--- src/rtl/memory_arbiter.sv ---
// Purpose : single-CPU memory controller; arbitrates instruction fetches and data
//           reads/writes from the cache block onto one shared RAM port.
// Latency : request seen in IDLE at edge 0, strobes from cycle 1, completion on the
//           first cycle ramstate=ACCESS; one IDLE bubble follows every completion.
// Backpressure: requesters stall on iwait/dwait=1; the RAM stalls us with FREE/BUSY/ERROR.
//
// Ports:
//   CLK, nRST                    clock (rising edge), async active-low reset
//   iREN, iaddr                  instruction read request + address
//   dREN, dWEN, daddr, dstore    data read/write request, address, store value
//   iwait/iload, dwait/dload     per-side stall and load data (load valid when wait=0)
//   ramREN, ramWEN, ramaddr,
//   ramstore, ramload, ramstate  shared RAM port (ramstate 0=FREE 1=BUSY 2=ACCESS 3=ERROR)
//
// Optional build macro MEMARB_FAIRNESS_EN: after STARVE_LIMIT data completions with
// iREN pending, the next arbitration decision goes to the instruction side.
// Without it the data side always wins and no counter exists.

module memory_arbiter #(
    parameter int WORD_W       = 32,
    parameter int STARVE_LIMIT = 4
) (
    input  logic              CLK,
    input  logic              nRST,
    // instruction side
    input  logic              iREN,
    input  logic [WORD_W-1:0] iaddr,
    output logic              iwait,
    output logic [WORD_W-1:0] iload,
    // data side
    input  logic              dREN,
    input  logic              dWEN,
    input  logic [WORD_W-1:0] daddr,
    input  logic [WORD_W-1:0] dstore,
    output logic              dwait,
    output logic [WORD_W-1:0] dload,
    // RAM port
    output logic              ramREN,
    output logic              ramWEN,
    output logic [WORD_W-1:0] ramaddr,
    output logic [WORD_W-1:0] ramstore,
    input  logic [WORD_W-1:0] ramload,
    input  logic [1:0]        ramstate
);

    // A starvation limit of zero would lock out the data side entirely.
    if (STARVE_LIMIT < 1) begin : g_bad_limit
        $error("memory_arbiter: STARVE_LIMIT must be at least 1");
    end

    localparam logic [1:0] RAM_ACCESS = 2'd2;

    typedef enum logic [1:0] {
        ST_IDLE   = 2'd0,
        ST_DGRANT = 2'd1,
        ST_IGRANT = 2'd2
    } state_t;

    state_t r_state;
    state_t w_next_state;

    logic w_d_req;
    logic w_access;
    logic w_d_done;
    logic w_force_i;

    assign w_d_req  = dREN | dWEN;
    assign w_access = (ramstate == RAM_ACCESS);
    // A data completion needs the request still present; a dropped request is an abort.
    assign w_d_done = (r_state == ST_DGRANT) && w_d_req && w_access;

`ifdef MEMARB_FAIRNESS_EN
    localparam int                CNT_W     = $clog2(STARVE_LIMIT) + 1;
    localparam logic [CNT_W-1:0]  CNT_LIMIT = CNT_W'(STARVE_LIMIT);
    localparam logic [CNT_W-1:0]  CNT_MAX   = {CNT_W{1'b1}};

    logic [CNT_W-1:0] r_starve_cnt;

    assign w_force_i = iREN && (r_starve_cnt >= CNT_LIMIT);

    always_ff @(posedge CLK or negedge nRST) begin
        if (!nRST) begin
            r_starve_cnt <= '0;
        end else if (r_state == ST_IGRANT && w_next_state != ST_IGRANT) begin
            // leaving an instruction grant (completion or abort) repays the debt
            r_starve_cnt <= '0;
        end else if (r_state == ST_IDLE && !iREN) begin
            r_starve_cnt <= '0;
        end else if (w_d_done && iREN && r_starve_cnt != CNT_MAX) begin
            r_starve_cnt <= r_starve_cnt + 1'b1;
        end
    end
`else
    assign w_force_i = 1'b0;
`endif

    // State register: the only arbitration memory.
    always_ff @(posedge CLK or negedge nRST) begin
        if (!nRST) begin
            r_state <= ST_IDLE;
        end else begin
            r_state <= w_next_state;
        end
    end

    // Next state and all outputs. Outputs depend only on r_state and live inputs,
    // so the async reset forcing r_state to IDLE sets them immediately.
    always_comb begin
        w_next_state = r_state;
        iwait        = 1'b1;
        dwait        = 1'b1;
        iload        = '0;
        dload        = '0;
        ramREN       = 1'b0;
        ramWEN       = 1'b0;
        ramaddr      = '0;
        ramstore     = '0;

        unique case (r_state)
            ST_IDLE: begin
                if (w_force_i) begin
                    w_next_state = ST_IGRANT;
                end else if (w_d_req) begin
                    w_next_state = ST_DGRANT;
                end else if (iREN) begin
                    w_next_state = ST_IGRANT;
                end
            end

            ST_DGRANT: begin
                ramaddr  = daddr;
                ramstore = dstore;
                if (!w_d_req) begin
                    // both requests withdrawn: strobes stay low, no completion
                    w_next_state = ST_IDLE;
                end else begin
                    ramWEN = dWEN;
                    ramREN = dREN & ~dWEN;  // write wins when both are raised
                    if (w_access) begin
                        dwait        = 1'b0;
                        dload        = dWEN ? '0 : ramload;
                        w_next_state = ST_IDLE;
                    end
                    // FREE/BUSY hold; ERROR keeps strobes up so the RAM retries
                end
            end

            ST_IGRANT: begin
                ramaddr = iaddr;
                if (!iREN) begin
                    w_next_state = ST_IDLE;
                end else begin
                    ramREN = 1'b1;
                    if (w_access) begin
                        iwait        = 1'b0;
                        iload        = ramload;
                        w_next_state = ST_IDLE;
                    end
                end
            end

            default: begin
                w_next_state = ST_IDLE;
            end
        endcase
    end

endmodule

--- config.mk ---
export PLATFORM = ihp-sg13g2
export DESIGN_NAME = memory_arbiter
export DESIGN_NICKNAME = d
export VERILOG_FILES = /design/src/rtl/memory_arbiter.sv
export SDC_FILE = /design/constraint.sdc
export NUM_CORES = 1
export LEC_CHECK = 0
export BUFFER_PORTS_ARGS = -buffer_cell sg13g2_buf_4
export CAP_MARGIN = 20
export CORE_MARGIN = 25
export CORE_UTILIZATION = 28
export DETAILED_ROUTE_END_ITERATION = 8
export HOLD_SLACK_MARGIN = 0.05
export PLACE_DENSITY = 0.9
export SYNTH_ARGS = -nofsm -noshare
export SYNTH_HDL_FRONTEND = slang
export SYNTH_SLANG_ARGS = --single-unit
--- constraint.sdc ---
create_clock -name CLK -period 2.4 [get_ports CLK]
set_input_delay 0.36 -clock CLK [delete_from_list [all_inputs] [get_ports CLK]]
set_output_delay 0.36 -clock CLK [all_outputs]
set_load 0.005 [all_outputs]
==> flow_summary_export.csv, run 1 <==
group,metric,value,unit
status,status,"completed",
timing,fin_setup_tns,0,ps
placed_design,globalplace.congestion,0.650,
timing,timing.final.setup_violations,0,
power_and_ir_drop,power_density,82.1,nW/um^2
floorplanning,std_cell_rows,21,
grt,initial_antenna_violation_count,0,
detailed_routing,drt_first_pass_iters,4,
synthesis,synth_comb_area_leader,"simple AND/OR/NAND/NOR gates",
power_and_ir_drop,ir_drop,1.06,mV
finish,regArea,98.0,sq um
power_and_ir_drop,switching_share,29.2,%
power_and_ir_drop,netSwitchingPower,138,uW
finish,share_of_final_layout_standard_cells_stronger_than_drive_strength_1,58.3,%
clock_network,cts_root_buf,"sg13g2_buf_4",
synthesis,synthSimpleGateAreaFrac,55.4,%
critical_path,critical_path.slowest_cell,"sg13g2_nor2b_1",
clock_network,numClockSinks,2,
synthesis,netlist-cell-type-count,17,
critical_path,crit_path_cell_trace,"nor2b_1 > buf_1 > buf_1 > a22oi_1 > inv_1 > buf_4",
clock_network,number_of_cts_inserted_buffers,3,
finish,area_delta_synth_final,207,%
grt,overflow,0,
synthesis,post_synth_instance_area,1870,sq um
timing,worst-slew-pin-transition,303,ps
grt,grt_util_overall,11.7,%
timing,timing.final.hold_violations,0,
synthesis,synth_nets,333,
finish,fillerInstances,205,
critical_path,cp_slowest_stage_delay,310,ps
clock_network,clk_latency,150,ps
timing,relSlewSlack,87.9,%
clock_network,cts-hold-fix-buffers,0,
synthesis,complex_gate_fraction_of_the_synthesized_area,19.5,%
synthesis,synthesis.yosys.warnings,1,
detailed_routing,vias_per_cell,4.77,
synthesis,yosys.area_share.xor_xnor,0,%
finish,largestRegisters,"r_state: 2 flops",
synthesis,synthesis.instances,198,
detailed_routing,wire_per_inst,32.9,um
finish,finalNetCount,609,
critical_path,cp.arrival,1380,ps
critical_path,end_kind,"output port",
critical_path,worstPathRequired,2040,ps
finish,regMostFlops,"r_state",
detailed_routing,residual_drc_count,0,
power_and_ir_drop,cellInternalPower,334,uW
floorplanning,die-area,17400,sq um
synthesis,synth.avg_cell_area,9.47,sq um
clock_network,cts_tree,"done",
floorplanning,io_pins,267,
critical_path,worstSetupStartpointType,"register",
clock_network,post-cts-setup-buffer-count,0,
grt,wire_length_of_the_first_global_routing_pass,20900,um
power_and_ir_drop,combinationalPowerShare,77.4,%
hold_path,holdCritPathClass,"register to register",
detailed_routing,detailroute.via_count,2252,
placed_design,post-dp-hpwl,14800,um
finish,antennaDiodeCount,0,
finish,footprint_of_the_multi_input_gates,1400,sq um
critical_path,timing.setup.critical_path_class,"register to output port",
power_and_ir_drop,leakagePower,132,nW
floorplanning,core-area,6440,sq um
clock_network,h-tree-depth,1,
floorplanning,initial_utilization,29.1,%
clock_network,cts_resized,0,
synthesis,synth.mux.area_fraction,0,%
timing,rsz0062_at_grt,"false",
grt,grt_start_max_net_pins,9,
timing,achievable-frequency,0.574,GHz
detailed_routing,final_antenna_violating_net_count,0,
timing,clock_skew,1.80,ps
clock_network,number_of_buffers_between_clock_root_and_the_deepest_sink,2,
timing,post-route-period-util,72.6,%
timing,period_needed,1740,ps
placed_design,io_buffer_count,266,
run,max-cap-violations,0,
grt,number_of_global_route_vias_before_repair,2294,
synthesis,synth-seq-cells,2,
detailed_routing,detailedRoute.firstIterationViolations,111,
floorplanning,die_width,132,um
floorplanning,die_height,132,um
finish,largest_register_ff_count,2,
timing,drv_slew,0,
critical_path,cp_max_fo,8,
power_and_ir_drop,clkPwrFrac,12.2,%
detailed_routing,wire_length_reported_by_the_detailed_router,15600,um
synthesis,seq_area_frac_synth,5.23,%
timing,drv_fanout,0,
floorplanning,taps,0,
power_and_ir_drop,seq_power_share,10.4,%
clock_network,path_clk_slew,20,ps
critical_path,worst_path_most_repeated_cell,"sg13g2_buf_1",
finish,post-route-util,89.3,%
[layout make-up]
class                           instances  area share (%)
Clock buffer                            3           0.757
Inverter                               35            3.31
Multi-Input combinational cell        145            24.4
Timing Repair Buffer                  287            69.8
Sequential cell                         2            1.70
[layer usage]
| layer | global-route usage, % | part of all wire, % | up-vias | wire length, um |
|---|---|---|---|---|
| Metal1 | - | - | 1176 | - |
| Metal2 | 27.0 | 47 | 995 | 7340 |
| Metal3 | 20.4 | 49 | 81 | 7680 |
| Metal4 | 0.105 | 3.4 | 0 | 530 |
| Metal5 | 0 | 0 | - | 0 |
[worst max-delay path, delay by kind of cell, from the launching register on]
kind | cells | cell delay (ps)
compound gates | 1 | 110
buf+inv | 4 | 570
flops | 1 | 230
simple gates | 1 | 310
[cell usage after synthesis]
cell | instances | area share [%]
sg13g2_inv_1 | 35 | 10
sg13g2_dfrbpq_1 | 2 | 5.2
sg13g2_buf_8 | 3 | 3.8
sg13g2_buf_1 | 4 | 1.5
sg13g2_nand3b_1 | 1 | 0.68
sg13g2_nor2b_1 | 2 | 0.97
sg13g2_a21oi_1 | 1 | 0.48
sg13g2_and2_1 | 97 | 47
sg13g2_a22oi_1 | 32 | 19
sg13g2_nor3_2 | 1 | 0.87
sg13g2_nand2b_2 | 3 | 2.3
sg13g2_nor2_2 | 1 | 0.58
sg13g2_o21ai_1 | 1 | 0.48
sg13g2_nor3_1 | 3 | 1.5
sg13g2_buf_2 | 9 | 4.4
sg13g2_or3_2 | 1 | 0.77
sg13g2_nor2_1 | 2 | 0.77
[layout by cell type (no fill, tap or decap), drive strengths merged]
cell / count
a21oi: 1
a22oi: 32
and2: 97
buf: 290
dfrbpq: 2
inv: 35
nand2b: 3
nand3b: 1
nor2: 3
nor2b: 2
nor3: 4
o21ai: 1
or3: 1
[worst paths after layout]
| path | start | end | slack, ps | cells past startpoint |
|---|---|---|---|---|
| max | r_state[1] | ramaddr[10] | 660 | 6 |
| min in group asynchronous | nRST | r_state[1] | 380 | 1 |
| min | r_state[0] | r_state[1] | 330 | 1 |
| min reg2reg | r_state[0] | r_state[1] | 330 | 1 |
| max in group asynchronous | nRST | r_state[0] | 1990 | 1 |
| max reg2reg | r_state[1] | r_state[1] | 1760 | 3 |
[through the flow]
step	cells	worst slack [ps]	hold slack, ps	power [mW]	cell area [sq um]
floorplan	198	1110	294	0.141	1870
global placement	469	741	316	0.404	5710
detailed placement	469	691	326	0.414	5710
CTS	472	676	330	0.474	5750
global route	472	567	350	0.499	5750
finish	472	659	331	0.472	5750
[cell families (layout without fill, tap and decap cells)]
logic type             Yosys count  in the layout
AND/OR/NAND/NOR                111            111
AO/OA/AOI/OAI                   34             34
buffers and inverters           51            325
flip-flops                       2              2
[power by group through the flow]
stage / Combinational (mW) / Sequential (mW) / Clock (mW)
2_1_floorplan: 0.0922 / 0.0490 / 0
3_3_place_gp: 0.355 / 0.0494 / 0
3_5_place_dp: 0.365 / 0.0495 / 0
4_1_cts: 0.366 / 0.0493 / 0.0585
5_1_grt: 0.388 / 0.0496 / 0.0614
6_report: 0.365 / 0.0493 / 0.0574
No activity file was read; power rests on OpenSTA's default activity.
==> inputs of run 2 (changes only) <==
- ABC_AREA: not set -> 1
- PLACE_DENSITY: 0.9 -> 0.85
- clock period: 2.4 -> 1.7 ns (I/O delays scaled with it)
==> flow_summary_export.csv, run 2 <==
group,metric,value,unit
status,status,"completed",
detailed_routing,route.layer.metal2.wl,8410,um
finish,largestRegisters,"r_state: 2 flops",
timing,worst-slew-pin-transition,458,ps
grt,number_of_global_route_vias_before_repair,2517,
finish,largest_register_ff_count,2,
detailed_routing,final_antenna_violating_net_count,0,
detailed_routing,detailedRoute.firstIterationViolations,166,
timing,worst_hold_slack,261,ps
hold_path,holdCritPathClass,"input pin to register",
finish,finalNetCount,682,
grt,wire_length_of_the_first_global_routing_pass,22200,um
critical_path,ff2ff_setup_slack,830,ps
clock_network,numClockSinks,2,
placed_design,post-dp-hpwl,15400,um
power_and_ir_drop,p_total,678,uW
placed_design,dp.cells,542,
grt,overflow,0,
synthesis,yosysTopAreaCellShare,24.1,%
synthesis,synth.most_common_cell,"sg13g2_nand2_1",
timing,clock_skew,1.10,ps
critical_path,worstSetupStartpointType,"register",
critical_path,cp_slowest_stage_delay,430,ps
critical_path,end_kind,"output port",
floorplanning,die-area,18700,sq um
detailed_routing,drt_first_pass_iters,4,
timing,post-route-period-util,87.8,%
placed_design,io_buffer_count,266,
power_and_ir_drop,ir_drop,0.686,mV
hold_path,hold_path_depth,3,
clock_network,clk_latency,150,ps
synthesis,netlist-cell-type-count,14,
timing,achievable-frequency,0.670,GHz
clock_network,cts_resized,0,
placed_design,dpl_cell_area,6030,sq um
critical_path,worstPathRequired,1440,ps
critical_path,reg2reg_depth,5,
hold_path,hold_path.startpoint,"iREN",
critical_path,crit_path_cell_trace,"nand4_1 > buf_2 > nor2_1 > buf_4",
critical_path,critPathLaunch,"r_state[0]",
critical_path,cp_max_fo,8,
power_and_ir_drop,power_density,112,nW/um^2
detailed_routing,vias_per_cell,4.64,
critical_path,cp_num_cells,4,
critical_path,cp.arrival,1240,ps
synthesis,synthesis.instances,269,
detailed_routing,detailroute.via_count,2531,
finish,mostFrequentLayoutCells,"269 x sg13g2_buf_4, 70 x sg13g2_nand2_1, 67 x sg13g2_nor2_1",
timing,timing.final.setup_violations,0,
finish,antennaDiodeCount,0,
detailed_routing,routed-wl-metal3,7550,um
clock_network,number_of_buffers_between_clock_root_and_the_deepest_sink,2,
finish,share_of_final_layout_standard_cells_stronger_than_drive_strength_1,50.8,%
floorplanning,die_height,137,um
critical_path,critical_path.slowest_cell,"sg13g2_nand4_1",
placed_design,globalplace.congestion,0.650,
clock_network,cts_root_buf,"sg13g2_buf_4",
clock_network,path_clk_slew,20,ps
clock_network,post-cts-setup-buffer-count,0,
grt,initial_antenna_violation_count,0,
floorplanning,core-area,7150,sq um
floorplanning,initial_utilization,29.5,%
clock_network,number_of_cts_inserted_buffers,3,
synthesis,synth-main-ff-cell,"sg13g2_dfrbpq_1",
floorplanning,die_width,137,um
timing,period_needed,1490,ps
floorplanning,io_pins,267,
clock_network,cts_tree,"done",
synthesis,most_frequent_cells_after_synthesis,"70 x sg13g2_nand2_1, 67 x sg13g2_nor2_1, 37 x sg13g2_inv_1",
critical_path,worst-path-buf-inv,2,
detailed_routing,residual_drc_count,0,
run,max-cap-violations,0,
critical_path,timing.setup.critical_path_class,"register to output port",
clock_network,h-tree-depth,1,
synthesis,synth_nets,404,
floorplanning,taps,0,
finish,regMostFlops,"r_state",
synthesis,synthesis.yosys.warnings,1,
synthesis,seq_area_frac_synth,4.64,%
synthesis,post_synth_instance_area,2110,sq um
timing,rsz0062_at_grt,"false",
grt,grt_util_overall,11.2,%
finish,most_common_cell_after_layout_fill_and_taps_aside,"sg13g2_buf_4",
critical_path,critical_path.top_delay_family,"simple AND/OR/NAND/NOR gates",
detailed_routing,wire_length_reported_by_the_detailed_router,16300,um
power_and_ir_drop,leakagePower,143,nW
timing,fin_setup_tns,0,ps
critical_path,critical_path.reg2reg.startpoint,"r_state[1]",
detailed_routing,wl_metal4,300,um
finish,fillerInstances,313,
synthesis,yosys.area.top_type,"sg13g2_nand2_1",
timing,relSlewSlack,81.7,%
synthesis,synth.avg_cell_area,7.84,sq um
timing,drv_fanout,0,
timing,timing.final.hold_violations,0,
finish,final-instance-count-excl-fill,545,
floorplanning,std_cell_rows,22,
finish,final_cell_area,6070,sq um
timing,drv_slew,0,
synthesis,synth-seq-cells,2,
finish,area_delta_synth_final,188,%
synthesis,netlist_top_cells_area,"sg13g2_nand2_1 24%, sg13g2_nor2_1 23%, sg13g2_nor2b_1 14%",
critical_path,worst_r2r_endpoint,"r_state[1]",
detailed_routing,wire_per_inst,29.8,um
hold_path,worst_hold_path.endpoint,"r_state[1]",
grt,grt_start_max_net_pins,9,
clock_network,cts-hold-fix-buffers,0,
==> run 2: logic make-up (layout without fill, tap and decap cells) <==
group,Yosys count,count (layout),share of synthesized area [%]
AOI/OAI and AO/OA,34,34,14.6
DFF,2,2,4.64
buffers and inverters,58,334,16.9
and+or+nand+nor,175,175,63.9
==> run 2: per-stage QoR <==
step	setup WS [ps]	utilization [%]
finish	207	85.0
global placement	325	84.4
detailed placement	288	84.4
floorplan	737	-
global route	130	85.0
CTS	223	85.0
==> run 2: layout make-up <==
type / instances / area, sq um / area share, %
repair buffers: 293 / 4060 / 66.9
multi-input cells: 209 / 1660 / 27.3
inverters: 38 / 209 / 3.44
clock buffers: 3 / 43.5 / 0.717
flip-flops and latches: 2 / 98.0 / 1.61
==> run 2: worst max path at each step <==
stage | end | slack (ps)
after global placement | dload[19] | 330
after floorplan | dload[24] | 740
after CTS | dload[8] | 220
final | dload[8] | 210
after detailed placement | dload[8] | 290
after global routing | dload[25] | 130
==> run 2: worst register-to-register path, stage delays in order (launching register included) <==
cell and delay, ps:
sg13g2_dfrbpq_1 190, sg13g2_inv_2 60, sg13g2_nor2_2 150, sg13g2_buf_1 200, sg13g2_nand2_1 80, sg13g2_a21oi_1 80
==> run 2: power breakdown <==
| part | internal [mW] | switching (mW) |
|---|---|---|
| clock | 0.0638 | 0.0185 |
| sequential | 0.0667 | 0.00274 |
| combinational | 0.335 | 0.192 |
==> run 2: per-layer routing <==
layer | vias up | global-route usage (%) | part of all wire [%]
Metal4 | 0 | 0 | 1.8
Metal2 | 1128 | 27.4 | 52
Metal3 | 55 | 18.5 | 46
Metal5 | - | 0 | 0
Metal1 | 1348 | - | -
==> inputs of run 3 (changes only) <==
- PLACE_DENSITY: 0.85 -> 0.82
==> flow_summary_export.csv, run 3 (same netlist as run 2, synthesis figures left out) <==
group,metric,value,unit
finish,final-instance-count-excl-fill,552,
critical_path,cp_slowest_stage_delay,230,ps
clock_network,h-tree-depth,1,
clock_network,post-cts-setup-buffer-count,0,
critical_path,critical_path.top_delay_family,"buffers and inverters",
critical_path,worstSetupStartpointType,"register",
finish,largest_register_ff_count,2,
detailed_routing,detailroute.via_count,2654,
clock_network,cts_tree,"done",
power_and_ir_drop,cellInternalPower,469,uW
detailed_routing,final_antenna_violating_net_count,0,
floorplanning,initial_utilization,29.5,%
placed_design,globalplace.congestion,0.628,
timing,timing.final.hold_violations,0,
timing,relSlewSlack,92.9,%
grt,number_of_global_route_vias_before_repair,2556,
floorplanning,io_pins,267,
power_and_ir_drop,switching_share,32.2,%
placed_design,dpl_worst_slack,361,ps
detailed_routing,wire_per_inst,30.8,um
timing,drv_slew,0,
timing,setup_slack,248,ps
power_and_ir_drop,clkPwrFrac,12.0,%
placed_design,dp.cells,549,
critical_path,critPathLaunch,"r_state[0]",
clock_network,number_of_buffers_between_clock_root_and_the_deepest_sink,2,
finish,regMostFlops,"r_state",
timing,post-route-period-util,85.4,%
floorplanning,die_height,137,um
detailed_routing,vias_per_cell,4.81,
timing,drv_fanout,0,
detailed_routing,wire_length_reported_by_the_detailed_router,17000,um
critical_path,timing.setup.critical_path_class,"register to output port",
floorplanning,die-area,18700,sq um
power_and_ir_drop,seq_power_share,10.0,%
power_and_ir_drop,combinationalPowerShare,78.0,%
clock_network,cts-hold-fix-buffers,0,
grt,overflow,0,
finish,final_cell_area,6120,sq um
finish,footprint_of_the_multi_input_gates,1660,sq um
floorplanning,die_width,137,um
timing,fin_setup_tns,0,ps
critical_path,end_kind,"output port",
finish,share_of_final_layout_standard_cells_stronger_than_drive_strength_1,49.8,%
power_and_ir_drop,p_total,692,uW
grt,grt_start_max_net_pins,9,
finish,antennaDiodeCount,0,
finish,regArea,98.0,sq um
grt,wire_length_of_the_first_global_routing_pass,23100,um
finish,post-route-util,85.6,%
hold_path,hold_path.startpoint,"iREN",
timing,worst-slew-pin-transition,179,ps
critical_path,crit_path_cell_trace,"nand4_1 > buf_1 > buf_1 > buf_1 > nor2_1 > buf_4",
finish,largestRegisters,"r_state: 2 flops",
grt,initial_antenna_violation_count,0,
hold_path,holdCritPathClass,"input pin to register",
finish,most_common_cell_after_layout_fill_and_taps_aside,"sg13g2_buf_4",
run,max-cap-violations,0,
finish,area_delta_synth_final,190,%
finish,mostFrequentLayoutCells,"269 x sg13g2_buf_4, 70 x sg13g2_nand2_1, 67 x sg13g2_nor2_1",
critical_path,cp.arrival,1200,ps
critical_path,critical_path.slowest_cell,"sg13g2_dfrbpq_1",
floorplanning,taps,0,
placed_design,io_buffer_count,266,
floorplanning,core-area,7150,sq um
clock_network,numClockSinks,2,
power_and_ir_drop,power_density,113,nW/um^2
critical_path,cp_max_fo,8,
critical_path,critical_path.reg2reg.startpoint,"r_state[1]",
critical_path,worst-path-buf-inv,4,
finish,finalNetCount,689,
placed_design,dpl_cell_area,6070,sq um
power_and_ir_drop,leakagePower,141,nW
timing,worst_hold_slack,262,ps
critical_path,worstPathRequired,1440,ps
timing,clock_skew,0.745,ps
clock_network,cts_root_buf,"sg13g2_buf_4",
timing,period_needed,1450,ps
critical_path,worst_path_most_repeated_cell,"sg13g2_buf_1",
detailed_routing,residual_drc_count,0,
timing,rsz0062_at_grt,"false",
clock_network,cts_resized,0,
power_and_ir_drop,ir_drop,0.819,mV
timing,achievable-frequency,0.689,GHz
timing,timing.final.setup_violations,0,
status,status,"completed",
placed_design,post-dp-hpwl,16000,um
finish,fillerInstances,307,
power_and_ir_drop,netSwitchingPower,223,uW
clock_network,clk_latency,150,ps
floorplanning,std_cell_rows,22,
detailed_routing,detailedRoute.firstIterationViolations,183,
detailed_routing,drt_first_pass_iters,4,
grt,grt_util_overall,11.7,%
clock_network,number_of_cts_inserted_buffers,3,
clock_network,path_clk_slew,20,ps
## run 3: cell types whose count changed in the layout (fill, tap and decap cells not counted), sizes merged
cell	delta
buf	+7
## run 3: path summary, 6_finish.rpt
path / cells past startpoint / slack [ps] / to
min in group asynchronous: 1 / 280 / r_state[0]
min reg2reg: 1 / 350 / r_state[0]
min: 3 / 260 / r_state[1]
max: 6 / 250 / dload[6]
max reg2reg: 5 / 900 / r_state[1]
max in group asynchronous: 1 / 1400 / r_state[1]
## run 3: worst reg2reg max path, delay by kind of cell (launching register included)
kind	cells	stage delay (ps)
AO/OA/AOI/OAI	1	70
buffers and inverters	2	230
flip-flops	1	190
AND/OR/NAND/NOR	2	190
## run 3: area by class of cell
class,count,share of cell area [%]
timing repair buffer,300,67.2
sequential,2,1.60
clock buffer,3,0.712
inverter,38,3.41
multi-input combinational,209,27.1
## run 3: power by group through the flow
stage | Sequential [mW] | Clock [mW] | Combinational [mW]
6_report | 0.0692 | 0.0832 | 0.539
3_5_place_dp | 0.0697 | 0 | 0.537
5_1_grt | 0.0694 | 0.0900 | 0.575
3_3_place_gp | 0.0694 | 0 | 0.524
2_1_floorplan | 0.0692 | 0 | 0.130
4_1_cts | 0.0692 | 0.0847 | 0.540
## run 3: per-layer routing
layer | part of all wire (%) | up-vias | global-route usage, % | wire length, um
Metal4 | 2.5 | 2 | 0.0711 | 427
Metal1 | - | 1362 | - | -
Metal3 | 47 | 78 | 19.0 | 7900
Metal2 | 51 | 1212 | 28.6 | 8650
Metal5 | 0.0059 | - | 0 | 1
